--- config.mk ---
export PLATFORM = asap7
export DESIGN_NAME = bram0_loader
export DESIGN_NICKNAME = d
export VERILOG_FILES = /design/src/rtl/bram_pkg.sv /design/src/rtl/lane_packer.sv /design/src/rtl/bram0_loader.sv
export SDC_FILE = /design/constraint.sdc
export NUM_CORES = 1
export LEC_CHECK = 0
export ABC_AREA = 1
export BUFFER_PORTS_ARGS = -buffer_cell BUFx2_ASAP7_75t_R
export CAP_MARGIN = 0
export CORE_MARGIN = 1
export CORE_UTILIZATION = 55
export CORNER = TC
export CTS_CLUSTER_SIZE = 10
export DETAILED_ROUTE_END_ITERATION = 10
export HOLD_SLACK_MARGIN = 12.0
export PLACE_DENSITY = 0.79
export SYNTH_ARGS = -nofsm -noshare
export SYNTH_HDL_FRONTEND = slang
export SYNTH_SLANG_ARGS = --single-unit
--- constraint.sdc ---
# times in ps, capacitances in fF
create_clock -name clk -period 410 [get_ports clk]
set_input_delay 20.5 -clock clk [delete_from_list [all_inputs] [get_ports clk]]
set_output_delay 20.5 -clock clk [all_outputs]
set_load 0.5 [all_outputs]
--- src/rtl/bram_pkg.sv ---
`default_nettype none
// ============================================================================
//  Package     : bram_pkg
//  Description : Shared BRAM row geometry, stream element width, loader
//                state encoding and element-count clip limit.
//  Revision    : 1.0 - initial release
// ============================================================================
package bram_pkg;

    localparam int AWIDTH        = 8;
    localparam int DWIDTH        = 32;
    localparam int IN_DATA_WIDTH = 8;
    localparam int LANES         = DWIDTH / IN_DATA_WIDTH;

    // Largest element count that fits in BRAM0 (LANES elements per row).
    localparam int CLIP_LIMIT    = LANES << AWIDTH;

    typedef enum logic [1:0] {
        S_IDLE  = 2'd0,
        S_RUN   = 2'd1,
        S_FLUSH = 2'd2,
        S_DONE  = 2'd3
    } state_t;

endpackage
`default_nettype wire

--- src/rtl/lane_packer.sv ---
`default_nettype none
// ============================================================================
//  Module      : lane_packer
//  Description : Packs stream elements into a row buffer, first element in
//                the low lane. Flags a completed row when the top lane fills
//                or the final element arrives, then clears the buffer so a
//                trailing partial row is zero-padded.
//  Revision    : 1.0 - initial release
// ============================================================================
module lane_packer
    import bram_pkg::*;
#(
    parameter int P_DWIDTH        = DWIDTH,
    parameter int P_IN_DATA_WIDTH = IN_DATA_WIDTH
)(
    input  logic                       clk,
    input  logic                       reset_n,
    input  logic                       i_clear,
    input  logic                       i_accept,
    input  logic                       i_last,
    input  logic [P_IN_DATA_WIDTH-1:0] i_data,
    output logic                       o_row_done,
    output logic [P_DWIDTH-1:0]        o_row_data
);

    localparam int P_LANES = P_DWIDTH / P_IN_DATA_WIDTH;
    localparam int LANE_W  = $clog2(P_LANES);

    logic [LANE_W-1:0]   r_lane;
    logic [P_DWIDTH-1:0] r_buf;
    logic [P_DWIDTH-1:0] w_row;
    logic                w_row_done;

    // Row as it looks with the element being accepted this cycle merged in.
    always_comb begin
        w_row = r_buf;
        if (i_accept) begin
            w_row[r_lane*P_IN_DATA_WIDTH +: P_IN_DATA_WIDTH] = i_data;
        end
    end

    assign w_row_done = i_accept && ((r_lane == LANE_W'(P_LANES - 1)) || i_last);
    assign o_row_done = w_row_done;
    assign o_row_data = w_row;

    // Lane pointer and buffer; both restart from zero after each row leaves.
    always_ff @(posedge clk or negedge reset_n) begin
        if (!reset_n) begin
            r_lane <= '0;
            r_buf  <= '0;
        end else if (i_clear) begin
            r_lane <= '0;
            r_buf  <= '0;
        end else if (i_accept) begin
            if (w_row_done) begin
                r_lane <= '0;
                r_buf  <= '0;
            end else begin
                r_lane <= r_lane + 1'b1;
                r_buf  <= w_row;
            end
        end
    end

endmodule
`default_nettype wire

--- src/rtl/bram0_loader.sv ---
`default_nettype none
// ============================================================================
//  Module      : bram0_loader
//  Description : Stream-to-BRAM0 writer. Accepts elements over valid/ready,
//                packs LANES per row and writes rows from address 0 upward.
//                Optional feature macro: BRAM0_LOADER_CHECKSUM_EN adds the
//                per-lane 16-bit element sums on checksum_o.
//  Revision    : 1.0 - initial release
// ============================================================================
module bram0_loader
    import bram_pkg::*;
#(
    parameter int CNT_BIT = 31
)(
    input  logic                     clk,
    input  logic                     reset_n,
    input  logic                     start_i,
    input  logic [CNT_BIT-1:0]       load_count_i,
    input  logic                     s_valid_i,
    input  logic [IN_DATA_WIDTH-1:0] s_data_i,
    output logic                     s_ready_o,
    output logic                     idle_o,
    output logic                     run_o,
    output logic                     done_o,
    output logic [AWIDTH-1:0]        addr_b0_o,
    output logic                     ce_b0_o,
    output logic                     we_b0_o,
    output logic [DWIDTH-1:0]        d_b0_o
`ifdef BRAM0_LOADER_CHECKSUM_EN
    ,
    output logic [LANES*2*IN_DATA_WIDTH-1:0] checksum_o
`endif
);

    // Element counter must hold the clip limit itself.
    localparam int CNT_W = $clog2(CLIP_LIMIT) + 1;

    state_t             r_state;
    state_t             w_state_nxt;
    logic [CNT_W-1:0]   r_count;
    logic [CNT_W-1:0]   r_elem_cnt;
    logic [CNT_W-1:0]   w_count_clip;
    logic [AWIDTH-1:0]  r_row_cnt;
    logic [AWIDTH-1:0]  r_addr;
    logic [DWIDTH-1:0]  r_data;
    logic               r_ce;
    logic               w_start;
    logic               w_ready;
    logic               w_accept;
    logic               w_last;
    logic               w_row_done;
    logic [DWIDTH-1:0]  w_row_data;

    assign w_count_clip = (load_count_i > CNT_BIT'(CLIP_LIMIT)) ? CNT_W'(CLIP_LIMIT)
                                                                : load_count_i[CNT_W-1:0];
    assign w_start  = (r_state == S_IDLE) && start_i;
    // RUN is left on the final accept, so ready never exceeds the count.
    assign w_ready  = (r_state == S_RUN);
    assign w_accept = s_valid_i && w_ready;
    assign w_last   = (r_elem_cnt == (r_count - 1'b1));

    assign s_ready_o = w_ready;
    assign idle_o    = (r_state == S_IDLE);
    assign run_o     = (r_state == S_RUN) || (r_state == S_FLUSH);
    assign done_o    = (r_state == S_DONE);
    assign addr_b0_o = r_addr;
    assign d_b0_o    = r_data;
    assign ce_b0_o   = r_ce;
    assign we_b0_o   = r_ce;

    // State register.
    always_ff @(posedge clk or negedge reset_n) begin
        if (!reset_n) begin
            r_state <= S_IDLE;
        end else begin
            r_state <= w_state_nxt;
        end
    end

    // Next-state decode.
    always_comb begin
        w_state_nxt = r_state;
        unique case (r_state)
            S_IDLE: begin
                if (start_i) begin
                    w_state_nxt = (w_count_clip == '0) ? S_DONE : S_RUN;
                end
            end
            S_RUN: begin
                if (w_accept && w_last) begin
                    w_state_nxt = S_FLUSH;
                end
            end
            S_FLUSH: w_state_nxt = S_DONE;
            S_DONE:  w_state_nxt = S_IDLE;
            default: w_state_nxt = S_IDLE;
        endcase
    end

    // Latched element count and running accept count.
    always_ff @(posedge clk or negedge reset_n) begin
        if (!reset_n) begin
            r_count    <= '0;
            r_elem_cnt <= '0;
        end else if (w_start) begin
            r_count    <= w_count_clip;
            r_elem_cnt <= '0;
        end else if (w_accept) begin
            r_elem_cnt <= r_elem_cnt + 1'b1;
        end
    end

    lane_packer u_lane_packer (
        .clk        (clk),
        .reset_n    (reset_n),
        .i_clear    (w_start),
        .i_accept   (w_accept),
        .i_last     (w_last),
        .i_data     (s_data_i),
        .o_row_done (w_row_done),
        .o_row_data (w_row_data)
    );

    // BRAM0 port register: one-cycle write strobe per completed row; address
    // and data hold between writes.
    always_ff @(posedge clk or negedge reset_n) begin
        if (!reset_n) begin
            r_ce      <= 1'b0;
            r_addr    <= '0;
            r_data    <= '0;
            r_row_cnt <= '0;
        end else begin
            r_ce <= 1'b0;
            if (w_start) begin
                r_row_cnt <= '0;
            end else if (w_row_done) begin
                r_ce      <= 1'b1;
                r_addr    <= r_row_cnt;
                r_data    <= w_row_data;
                r_row_cnt <= r_row_cnt + 1'b1;
            end
        end
    end

`ifdef BRAM0_LOADER_CHECKSUM_EN
    localparam int SUM_W = 2 * IN_DATA_WIDTH;

    logic [SUM_W-1:0] r_sum [LANES];

    // Per-lane wrapping sums; padded lanes never receive an element.
    always_ff @(posedge clk or negedge reset_n) begin
        if (!reset_n) begin
            for (int i = 0; i < LANES; i++) r_sum[i] <= '0;
        end else if (w_start) begin
            for (int i = 0; i < LANES; i++) r_sum[i] <= '0;
        end else if (w_accept) begin
            r_sum[r_elem_cnt[$clog2(LANES)-1:0]] <=
                r_sum[r_elem_cnt[$clog2(LANES)-1:0]] + SUM_W'(s_data_i);
        end
    end

    for (genvar g = 0; g < LANES; g++) begin : g_cksum
        assign checksum_o[g*SUM_W +: SUM_W] = r_sum[g];
    end
`endif

endmodule
`default_nettype wire

==> summary.md, run 1 <==
| Metric | Value |
|---|---|
| Outcome | `finished, final reports clean` |
| Fin worst setup slack | `16.20 ps` |
| Largest net degree at the start of global routing | `51` |
| Post-place setup slack | `21.65 ps` |
| Leakage | `73.34 nW` |
| Clk slew on worst S/H paths | `around 29 ps` |
| Vias per cell | `6.130` |
| Routability cong. | `about 0.58` |
| Setup Buffers After CTS | `0` |
| Via Count | `5,830` |
| Share of the clock period used by the worst path | `96.05%` |
| CP max FO | `42` |
| Worst IR Drop VDD | `0.003088 V` |
| Critical Path Start Type | `register` |
| CP arrival | `between 400 and 500 ps` |
| Relative slew slack | `23.82%` |
| Clk Latency, worst-skew pair | `67 ps` |
| First-pass GRT wire length | `2.624 mm` |
| Synth top area share | `46.11%` |
| Post-synthesis register bit count | `between 100 and 150` |
| Vias in the first global route | `5,608` |
| Area Overhead vs Synth | `19.97%` |
| CTS buffer count | `9` |
| Inserted Diodes | `0` |
| Clk sink count | `107` |
| Fmax | `2.539 GHz` |
| Wire per inst | `1.649 um` |
| DP Wirelength | `1.156 mm` |
| Row count | `46` |
| Yosys top cell by area | `DFFASRHQNx1` |
| Seq. cell area | `40.56 um2` |
| Fillers | `773` |
| Area occupied by multi-input gates | `39.60 um2` |
| Hold Path Class | `in -> reg` |
| Cells resized by post-CTS repair | `0` |
| M3 Routed Length | `840 um` |
| Drt drc | `0` |
| Initial Util | `56.29%` |
| Layout Skew | `4.856 ps` |
| Final hold violation count | `0` |
| Num ports | `just under 90` |
| Final ANT Viol Nets | `0` |
| Register area share after synthesis | `46.11%` |
| Average cell area after synthesis | `roughly 0.14 um2` |
| GRT Util Overall | `9.493%` |
| Share of cells above drive strength 1 | `29.34%` |
| CTS Hold Buffers Added | `49` |
| Final nets | `roughly 900` |
| Die X | `between 10 and 15 um` |
| Total negative setup slack | `0 ps` |
| Critical path type | `reg -> reg` |
| Fin. max-slew vios | `0` |
| Synth unique cells | `30` |
| Synth warn | `1` |
| Synth Cell Area | `87.96 um2` |
| Ys async rst share | `100.0%` |
| Setup violators final | `0` |
| Die height | `14.65 um` |
| CTS root buffer | `BUFx4` |
| CTS tree | `built` |
| Max Buffers Root-to-Sink | `2` |
| Critical Path RT | `approximately 460 ps` |
| First-pass DRT Iterations | `4` |
| DRT M2 WL | `~550 um` |
| Iter 0 DRT Violations | `119` |
| Area contributors post-synth | `DFFASRHQNx1, NAND2x1, OAI21x1` |
| Routed Wire Length | `1.568 mm` |
| Post-Synthesis Cells | `619` |
| Top cells by count, synth | `DFFASRHQNx1, INVx1, NAND2x1, OAI21x1, NOR2x1` |
| Max_cap viols | `0` |
| Port Buffers | `88` |
| H-tree levels | `3` |
| Routed length on M4 | `138 um` |
| Die ar. | `214.5 um2` |
| Core Box Area | `around 160 um2` |
| Synth Flop Type | `DFFASRHQNx1` |
| P per Cell Area | `11,690 nW/um2` |
| Total gr overflow | `0` |
| CP endpoint kind | `register` |
| Worst slew pin tran | `243.8 ps` |
| Minimum clock period | `slightly below 400 ps` |
| Unrepaired setup endpoints after global routing | `false` |
## worst paths after layout
| check | from | end | slack (ps) | cells past startpoint |
|---|---|---|---|---|
| max in group asynchronous | reset_n | d_b0_o[25]$_DFFE_PN0P_ | 292 | 5 |
| min in group asynchronous | reset_n | u_lane_packer.r_buf[29]$_DFFE_PN0P_ | 22 | 5 |
| setup / recovery | r_count[0]$_DFFE_PN0P_ | r_row_cnt[4]$_DFFE_PN0P_ | 16 | 10 |
| hold reg to reg | r_row_cnt[5]$_DFFE_PN0P_ | addr_b0_o[5]$_DFFE_PN0P_ | 55 | 1 |
| setup reg to reg | r_count[0]$_DFFE_PN0P_ | r_row_cnt[4]$_DFFE_PN0P_ | 16 | 10 |
| hold / removal | load_count_i[5] | r_count[5]$_DFFE_PN0P_ | 16 | 6 |
## layout by cell type, fill, tap and decap left out, drive strengths merged
master and instances:
AOI211 1, AND3 14, NAND2 104, TIEHI 107, CKINVDC 1, NAND3 8, DFFASRHQN 107, XOR2 6
AND4 1, OAI22 10, INV 108, OR2 1, NOR3 6, OR3 4, OR4 8, XNOR2 3
OAI21 64, AO21 12, OA21 32, OA211 2, AND2 15, BUF 162, AOI21 10, OR5 1
NOR2 72
## area by class of cell
| class | count | share of cell area, % |
|---|---|---|
| Clock buffer | 13 | 1.561 |
| Tie cell | 107 | 4.435 |
| Tap cell | 92 | 2.542 |
| Inverter | 107 | 4.435 |
| Timing Repair Buffer | 149 | 10.69 |
| Sequential cell | 107 | 38.44 |
| Clock inverter | 2 | 0.3730 |
| Multi-Input combinational cell | 374 | 37.52 |
## per-stage QoR
step	total power, W	util (%)	area [um2]	cells	hold slack, ps
after global routing	0.001281	67.53	105.5	951	13.06
after detailed placement	0.001059	63.94	99.92	887	42.96
final	0.001233	67.53	105.5	951	15.86
after floorplan	0.0009707	-	92.60	725	-0.6627
after global placement	0.001049	63.94	99.92	887	42.65
after CTS	0.001239	67.53	105.5	951	13.26
## cell families after synthesis
group | share of synthesized area (%)
AOI/OAI and AO/OA | 16.84
xor gates and xnor gates | 1.641
buffers and inverters | 8.818
DFF | 46.11
and+or+nand+nor | 26.54
other | 0.04973
## per-layer routing
metal	GRT usage [%]	share of wire [%]	vias up
M7	0	0	-
M6	0	0	0
M5	2.638	2.7	0
M4	2.624	8.8	49
M3	20.28	54	288
M2	20.78	35	3210
M1	-	-	2283
## report_power, final
group          internal, W  switching [W]
sequential        0.000440      0.0000590
combinational     0.000247       0.000311
clock            0.0000772      0.0000988
## state kept, by name (all words and copies together) (netlist names)
register and flops:
r_elem_cnt 11, u_lane_packer.r_lane 2, r_count 11, d_b0_o 32
r_state 2, addr_b0_o 8, u_lane_packer.r_buf 32, r_row_cnt 8
ce_b0_o 1
## worst max-delay path, cell delays in order, from the launching register on
cell and delay, ps:
DFFASRHQNx1 83, NAND2x2 38, NOR2x2 32, AOI21x1 25, OAI21x1 19, NAND3x1 24, NOR2x1 17, AOI21x1 32
BUFx6f 52, OAI21x1 21, NOR2x1 14
(Power assumes the default switching activity.)
==> run 2: changes to the inputs <==
SYNTH_HIERARCHICAL = 1   (was not set)
SYNTH_MINIMUM_KEEP_SIZE = 0   (was not set)
==> run 2 against run 1 <==
The flow now finishes with violations (negative setup slack). Clock-buffer cell count fell by 1. Clock power down 7%. Routed wire length grew 9.8%. Maximum frequency is 7.8% lower. Largest cell class is now multi-input combinational cells. Sequential power down 2%. Die area rose by 4.6%. Clock skew increased by 0.75 ps. Largest power group unchanged. Sequential share of layout area fell by 3.7 points. Cell count increased by 15%. Critical endpoint is now addr_b0_o[4]$_DFFE_PN0P_. Critical path type unchanged.
==> summary.md, run 2 <==
| Metric | Value |
|---|---|
| Drt drc | `0 (unchanged)` |
| Relative slew slack | `43.53% (was 23.82%)` |
| Area contributors post-synth | `DFFASRHQNx1, NOR2x1, INVx1 (was DFFASRHQNx1, NAND2x1, OAI21x1)` |
| RR Startpoint | `r_count[3]$_DFFE_PN0P_ (was r_count[0]$_DFFE_PN0P_)` |
| Wire per inst | `1.579 um (was 1.649 um)` |
| Worst slew pin tran | `180.7 ps (was 243.8 ps)` |
| Max Buffers Root-to-Sink | `2 (unchanged)` |
| Row count | `47 (was 46)` |
| Via Count | `6,493 (was 5,830)` |
| Hold Path Class | `in -> reg (unchanged)` |
| Total gr overflow | `0 (unchanged)` |
| Iter 0 DRT Violations | `171 (was 119)` |
| Average cell area after synthesis | `0.1327 um2 (was 0.1421 um2)` |
| Vias per cell | `5.957 (was 6.130)` |
| First-pass GRT wire length | `2.743 mm (was 2.624 mm)` |
| Initial Util | `56.57% (was 56.29%)` |
| Share of the clock period used by the worst path | `104.2% (was 96.05%)` |
| Power, Total | `0.001260 W (was 0.001233 W)` |
| Hold slack | `14.56 ps (was 15.86 ps)` |
| Final hold violation count | `0 (unchanged)` |
| Critical Path Start Type | `register (unchanged)` |
| Outcome | `complete, but fails checks (was finished, final reports clean)` |
| Synth Cell Area | `92.64 um2 (was 87.96 um2)` |
| Die ar. | `224.3 um2 (was 214.5 um2)` |
| Final nets | `1,034 (was 898)` |
| Area Overhead vs Synth | `25.98% (was 19.97%)` |
| Most frequent cell after synthesis | `INVx1` |
| CP endpoint kind | `register (unchanged)` |
| Final ANT Viol Nets | `0 (unchanged)` |
| Utilization after layout | `71.26% (was 67.53%)` |
| Total negative setup slack | `-595.0 ps (was 0 ps)` |
| Die X | `14.98 um (was 14.65 um)` |
| Synth unique cells | `36 (was 30)` |
| Register area share after synthesis | `43.78% (was 46.11%)` |
| Commonest non-fill, non-tap cell in the layout | `BUFx2 (unchanged)` |
| Routed Wire Length | `1.721 mm (was 1.568 mm)` |
| Largest net degree at the start of global routing | `71 (was 51)` |
| Share of cells above drive strength 1 | `31.12% (was 29.34%)` |
| Failing checks | `negative setup slack` |
| Minimum clock period | `427.2 ps (was 393.8 ps)` |
| Worst IR Drop VDD | `0.003597 V (was 0.003088 V)` |
| Post-synthesis register bit count | `107 (unchanged)` |
| Clk slew on worst S/H paths | `30 ps (was 29 ps)` |
| CTS root buffer | `BUFx4 (unchanged)` |
| CP max FO | `20 (was 42)` |
| GRT Util Overall | `9.208% (was 9.493%)` |
| Synth warn | `33 (was 1)` |
| Worst hold start | `s_valid_i (was load_count_i[5])` |
| Critical Path RT | `474 ps (was 460 ps)` |
| Hold endpoint | `r_elem_cnt[2]$_DFFE_PN0P_ (was r_count[5]$_DFFE_PN0P_)` |
| Critical path type | `reg -> reg (unchanged)` |
| Layout Skew | `5.605 ps (was 4.856 ps)` |
| Synth top area share | `43.78% (was 46.11%)` |
| Core Box Area | `163.8 um2 (was 156.3 um2)` |
| Clk sink count | `107 (unchanged)` |
| WHS Path Cells | `5 (was 6)` |
| Fin. max-slew vios | `0 (unchanged)` |
| H-tree levels | `3 (unchanged)` |
| Num ports | `89 (unchanged)` |
| Fin worst setup slack | `-17.22 ps (was 16.20 ps)` |
| P per Cell Area | `10,800 nW/um2 (was 11,690 nW/um2)` |
| Fillers | `837 (was 773)` |
| CP arrival | `491 ps (was 444 ps)` |
| Setup violators final | `43 (was 0)` |
| Most frequent cells in the layout | `BUFx2, INVx1, NOR2x1, DFFASRHQNx1, TIEHIx1 (was BUFx2, INVx1, DFFASRHQNx1, TIEHIx1, NAND2x1)` |
| Inserted Diodes | `0 (unchanged)` |
| Unrepaired setup endpoints after global routing | `true (was false)` |
| Port Buffers | `88 (unchanged)` |
| Yosys top cell by area | `DFFASRHQNx1 (unchanged)` |
| First-pass DRT Iterations | `4 (unchanged)` |
| Synth Flop Type | `DFFASRHQNx1 (unchanged)` |
| DP Wirelength | `1.188 mm (was 1.156 mm)` |
| CTS buffer count | `9 (unchanged)` |
| R2R setup slack | `-17 ps (was 16 ps)` |
| R2r endpoint | `addr_b0_o[4]$_DFFE_PN0P_ (was r_row_cnt[4]$_DFFE_PN0P_)` |
| Leakage | `90.73 nW (was 73.34 nW)` |
| Reg2Reg Depth | `15 (was 10)` |
| Routability cong. | `0.5542 (was 0.5847)` |
| Vias in the first global route | `6,086 (was 5,608)` |
| Post-Synthesis Cells | `698 (was 619)` |
| Ys async rst share | `100.0% (unchanged)` |
| Clk Latency, worst-skew pair | `69 ps (was 67 ps)` |
| CTS tree | `built (unchanged)` |
| Max_cap viols | `0 (unchanged)` |
| Die height | `14.98 um (was 14.65 um)` |
| Fmax | `2.341 GHz (was 2.539 GHz)` |
| Top cells by count, synth | `INVx1, NOR2x1, DFFASRHQNx1, NAND2x1, AO21x1 (was DFFASRHQNx1, INVx1, NAND2x1, OAI21x1, NOR2x1)` |
## run 2: cell count changes after synthesis, moves of 4 or more
cell / previous run / this run
AND2x2: 15 / 30
INVx1: 107 / 143
NOR2x1: 48 / 118
AOI22x1: 0 / 9
BUFx6f: 2 / 9
AO21x1: 12 / 48
INVx2: 0 / 4
NAND2x1: 99 / 56
AND3x1: 14 / 18
OA21x2: 32 / 1
OAI21x1: 64 / 37
NOR2x2: 24 / 9
AOI21x1: 10 / 20
## run 2: timing repair
action,4_1_cts,5_1_grt
resized for setup,6,23
setup buffers,4,8
pin swaps,2,4
gates cloned,0,7
endpoints found under the setup margin,38,57
endpoints found under the hold margin,93,0
hold buffers,70,0
## run 2: report_power, final
group | switching (W) | total (W) | internal (W) | leakage [nW]
Clock | 0.000106 | 0.000164 | 0.0000586 | 1.96
Combinational | 0.000316 | 0.000605 | 0.000289 | 72.0
Sequential | 0.0000851 | 0.000491 | 0.000406 | 16.8
Total | 0.000507 | 0.00126 | 0.000753 | 90.7
## run 2: how the worst max path moves through the flow
stage,to,from
after floorplan,r_row_cnt[6]$_DFFE_PN0P_,r_count[1]$_DFFE_PN0P_
after global placement,d_b0_o[11]$_DFFE_PN0P_,r_count[3]$_DFFE_PN0P_
after detailed placement,d_b0_o[14]$_DFFE_PN0P_,r_count[3]$_DFFE_PN0P_
after CTS,d_b0_o[14]$_DFFE_PN0P_,r_count[1]$_DFFE_PN0P_
after global routing,d_b0_o[14]$_DFFE_PN0P_,r_count[1]$_DFFE_PN0P_
final,addr_b0_o[4]$_DFFE_PN0P_,r_count[3]$_DFFE_PN0P_
## run 2: area by class of cell
class	instances	area, um2	share of cell area (%)
tie cells	107	4.680	4.010
inverters	149	6.794	5.821
clock buffers	12	1.239	1.062
well taps	94	2.741	2.349
clock inverters	4	0.4082	0.3498
flip-flops and latches	107	40.56	34.75
repair buffers	211	18.04	15.45
multi-input cells	406	42.25	36.20
## run 2: through the flow
step                area (um2)  worst slack, ps  std cells
floorplan                97.45           -16.65        803
global placement         106.4           0.7999        986
CTS                      114.0           -5.143       1076
finish                   116.7           -17.22       1090
global route             116.7           -26.48       1090
detailed placement       106.4           -4.800        986
## run 2: cell families after synthesis
group / after synthesis / synth area share, %
other: 2 / 0.09443
buffers and inverters: 183 / 11.17
AO/OA/AOI/OAI: 128 / 15.30
XOR/XNOR: 13 / 2.266
flip-flops: 107 / 43.78
AND/OR/NAND/NOR: 265 / 27.38
## run 2: critical path, stage by stage, from the launching register on
cell	delay, ps
DFFASRHQNx1	76
BUFx3	31
BUFx3	20
XOR2x2	33
XNOR2x2	37
INVx1	11
NAND2x1	10
NOR2x1	15
AND4x2	39
OAI21x1	15
INVx2	18
INVx3	11
NOR2x2	25
BUFx8	43
NOR2x1	13
AO21x1	23
## run 2: metal layers
layer / global-route usage, % / up-vias / routed length, um
M7: 0 / - / 0
M6: 0 / 0 / 0
M5: 2.836 / 0 / 49
M4: 2.848 / 46 / 174
M3: 18.07 / 386 / 840
M2: 21.52 / 3472 / 657
M1: - / 2589 / -
==> run 3: changes to the inputs <==
clock period = 540 ps   (was 410 ps; I/O delays follow)
==> run 3 against run 2 <==
The run now ends clean. Via count down 3.9%. Clock power down 13%. First-iteration DRC count down 15%. Combinational power down 31%. Clock skew down 0.76 ps. Sequential share of layout area up 1.8 points. Hold slack better by 1.1 ps. Global-route usage down 0.26 points. Maximum frequency down 16%. Cell area down 5.0%. Sequential power down 25%. Non-clock buffer count down 47. Largest cell class unchanged. Highest routed layer unchanged.
==> summary.md, run 3 (synthesized netlist as in run 2, its figures left out) <==
| Metric | Value |
|---|---|
| Max_cap viols | `0 (unchanged)` |
| Critical path type | `reg -> reg (unchanged)` |
| R2r endpoint | `addr_b0_o[7]$_DFFE_PN0P_ (was addr_b0_o[4]$_DFFE_PN0P_)` |
| Setup violators final | `0 (was 43)` |
| CTS root buffer | `BUFx4 (unchanged)` |
| Iter 0 DRT Violations | `145 (was 171)` |
| Area Overhead vs Synth | `19.64% (was 25.98%)` |
| First-pass DRT Iterations | `3 (was 4)` |
| Leakage | `76.86 nW (was 90.73 nW)` |
| CP endpoint kind | `register (unchanged)` |
| Total gr overflow | `0 (unchanged)` |
| Fillers | `881 (was 837)` |
| Part of the power in registers | `39.8% (was 39.0%)` |
| Max Buffers Root-to-Sink | `2 (unchanged)` |
| Die X | `14.98 um (unchanged)` |
| Num ports | `89 (unchanged)` |
| Hold Path Class | `in -> reg (unchanged)` |
| P per Cell Area | `8373 nW/um2 (was 10,800 nW/um2)` |
| Seq. cell area | `40.56 um2 (unchanged)` |
| Core Box Area | `163.8 um2 (unchanged)` |
| Unrepaired setup endpoints after global routing | `false (was true)` |
| Relative slew slack | `34.38% (was 43.53%)` |
| Clk slew on worst S/H paths | `30 ps (about the same)` |
| Clk sink count | `107 (unchanged)` |
| Switching pwr | `0.0003681 W (was 0.0005067 W)` |
| First-pass GRT wire length | `2.649 mm (was 2.743 mm)` |
| Cells resized by post-CTS repair | `0 (was 6)` |
| Final hold violation count | `0 (unchanged)` |
| Commonest non-fill, non-tap cell in the layout | `BUFx2 (unchanged)` |
| Fmax | `1.966 GHz (was 2.341 GHz)` |
| DP Wirelength | `1.146 mm (was 1.188 mm)` |
| Most frequent cells in the layout | `BUFx2, INVx1, NOR2x1, DFFASRHQNx1, TIEHIx1 (unchanged)` |
| Finished Cell Area | `110.8 um2 (was 116.7 um2)` |
| Share of the clock period used by the worst path | `94.19% (was 104.2%)` |
| H-tree levels | `3 (unchanged)` |
| Critical Path RT | `593 ps (was 474 ps)` |
| Post-Layout Cell Count | `1,043 (was 1,090)` |
| Power share of the combinational group | `44.9% (was 48.0%)` |
| Minimum clock period | `508.6 ps (was 427.2 ps)` |
| Total negative setup slack | `0 ps (was -595.0 ps)` |
| RR Startpoint | `r_count[0]$_DFFE_PN0P_ (was r_count[3]$_DFFE_PN0P_)` |
| Hold endpoint | `r_elem_cnt[2]$_DFFE_PN0P_ (unchanged)` |
| Outcome | `finished, final reports clean (was complete, but fails checks)` |
| Layout Skew | `4.843 ps (was 5.605 ps)` |
| Power, Total | `0.0009281 W (was 0.001260 W)` |
| Worst slew pin tran | `210.0 ps (was 180.7 ps)` |
| Final ANT Viol Nets | `0 (unchanged)` |
| Wire per inst | `1.522 um (was 1.579 um)` |
| Routed Wire Length | `1.587 mm (was 1.721 mm)` |
| Clk pwr share | `15.3% (was 13.0%)` |
| Drt drc | `0 (unchanged)` |
| Vias in the first global route | `5,625 (was 6,086)` |
| GRT Util Overall | `8.950% (was 9.208%)` |
| Clk Latency, worst-skew pair | `68 ps (was 69 ps)` |
| Dpl cells | `960 (was 986)` |
| R2R setup slack | `31 ps (was -17 ps)` |
| WHS Path Cells | `5 (unchanged)` |
| CP arrival | `561 ps (was 491 ps)` |
| Largest net degree at the start of global routing | `60 (was 71)` |
| CTS buffer count | `9 (unchanged)` |
| Worst IR Drop VDD | `0.002372 V (was 0.003597 V)` |
| Placed Area | `103.7 um2 (was 106.4 um2)` |
| Die height | `14.98 um (unchanged)` |
| Inserted Diodes | `0 (unchanged)` |
| Via Count | `6,237 (was 6,493)` |
| Worst hold start | `s_valid_i (unchanged)` |
| Die ar. | `224.3 um2 (unchanged)` |
| Initial Util | `56.57% (unchanged)` |
| Port Buffers | `88 (unchanged)` |
| Cell-internal power | `0.0005599 W (was 0.0007533 W)` |
| Vias per cell | `5.980 (was 5.957)` |
| Reg2Reg Depth | `16 (was 15)` |
| Routability cong. | `0.5620 (was 0.5542)` |
| Net switching fraction of the power | `39.66% (was 40.21%)` |
| Row count | `47 (unchanged)` |
| Fin. max-slew vios | `0 (unchanged)` |
| CP max FO | `35 (was 20)` |
| Final nets | `987 (was 1,034)` |
| CTS tree | `built (unchanged)` |
| Area occupied by multi-input gates | `41.64 um2 (was 42.25 um2)` |
| Share of cells above drive strength 1 | `26.34% (was 31.12%)` |
| Critical Path Start Type | `register (unchanged)` |
==> run 3: cell count changes in the layout (fill, tap and decap cells not counted), sizes merged <==
cell and change:
CKINVDC +1, BUF -46, INV -2
==> run 3: worst max path at each step <==
stage / startpoint / to / slack, ps
floorplan: r_count[0]$_DFFE_PN0P_ / r_row_cnt[0]$_DFFE_PN0P_ / 78
global placement: r_count[2]$_DFFE_PN0P_ / addr_b0_o[1]$_DFFE_PN0P_ / 39
detailed placement: r_count[2]$_DFFE_PN0P_ / addr_b0_o[7]$_DFFE_PN0P_ / 27
CTS: r_count[2]$_DFFE_PN0P_ / addr_b0_o[7]$_DFFE_PN0P_ / 21
global route: r_count[5]$_DFFE_PN0P_ / addr_b0_o[1]$_DFFE_PN0P_ / 5
finish: r_count[0]$_DFFE_PN0P_ / addr_b0_o[7]$_DFFE_PN0P_ / 31
==> run 3: timing repair <==
action | in CTS | in global routing
setup buffers | 0 | 5
setup endpoints to repair | 0 | 2
hold buffers | 60 | 2
endpoints found under the hold margin | 119 | 3
==> run 3: power groups by stage <==
stage | logic (W) | registers (W) | clock network [W]
3_5_place_dp | 0.000409 | 0.000376 | 0
5_1_grt | 0.000444 | 0.000375 | 0.000150
6_report | 0.000417 | 0.000370 | 0.000142
4_1_cts | 0.000419 | 0.000370 | 0.000142
3_3_place_gp | 0.000404 | 0.000376 | 0
2_1_floorplan | 0.000344 | 0.000363 | 0
==> run 3: layout make-up <==
| class | count | share of cell area (%) |
|---|---|---|
| Multi-Input combinational cell | 406 | 37.57 |
| Sequential cell | 107 | 36.60 |
| Timing Repair Buffer | 164 | 11.14 |
| Inverter | 149 | 6.025 |
| Tie cell | 107 | 4.223 |
| Tap cell | 94 | 2.473 |
| Clock buffer | 13 | 1.513 |
| Clock inverter | 3 | 0.4604 |
==> run 3: worst max-delay path, cell delays in order (launching register included) <==
cell and delay, ps:
DFFASRHQNx1 74, NAND2x2 32, NOR2x2 24, NAND3x2 30, NOR2x2 31, AOI21x1 26
INVx2 11, AOI21x1 17, AND4x2 41, OAI21x1 18, INVx1 23, INVx1 28
NOR2x1 26, BUFx6f 39, INVx1 35, NOR2x1 16, AO21x1 18
==> run 3: per-layer routing <==
layer | track usage (%) | wire length (um) | part of all wire, %
M5 | 2.345 | 38 | 2.4
M4 | 3.233 | 151 | 9.5
M6 | 0 | 0 | 0
M7 | 0 | 0 | 0
M2 | 20.70 | 605 | 38
M3 | 17.68 | 792 | 50
==> run 3: metrics by stage <==
step	worst slack [ps]	hold slack [ps]	utilization, %
after CTS	20.82	12.32	67.32
after global routing	4.604	15.50	67.68
after detailed placement	27.49	54.74	63.31
after global placement	38.79	54.72	63.31
final	31.36	15.66	67.68
after floorplan	78.36	5.837	-
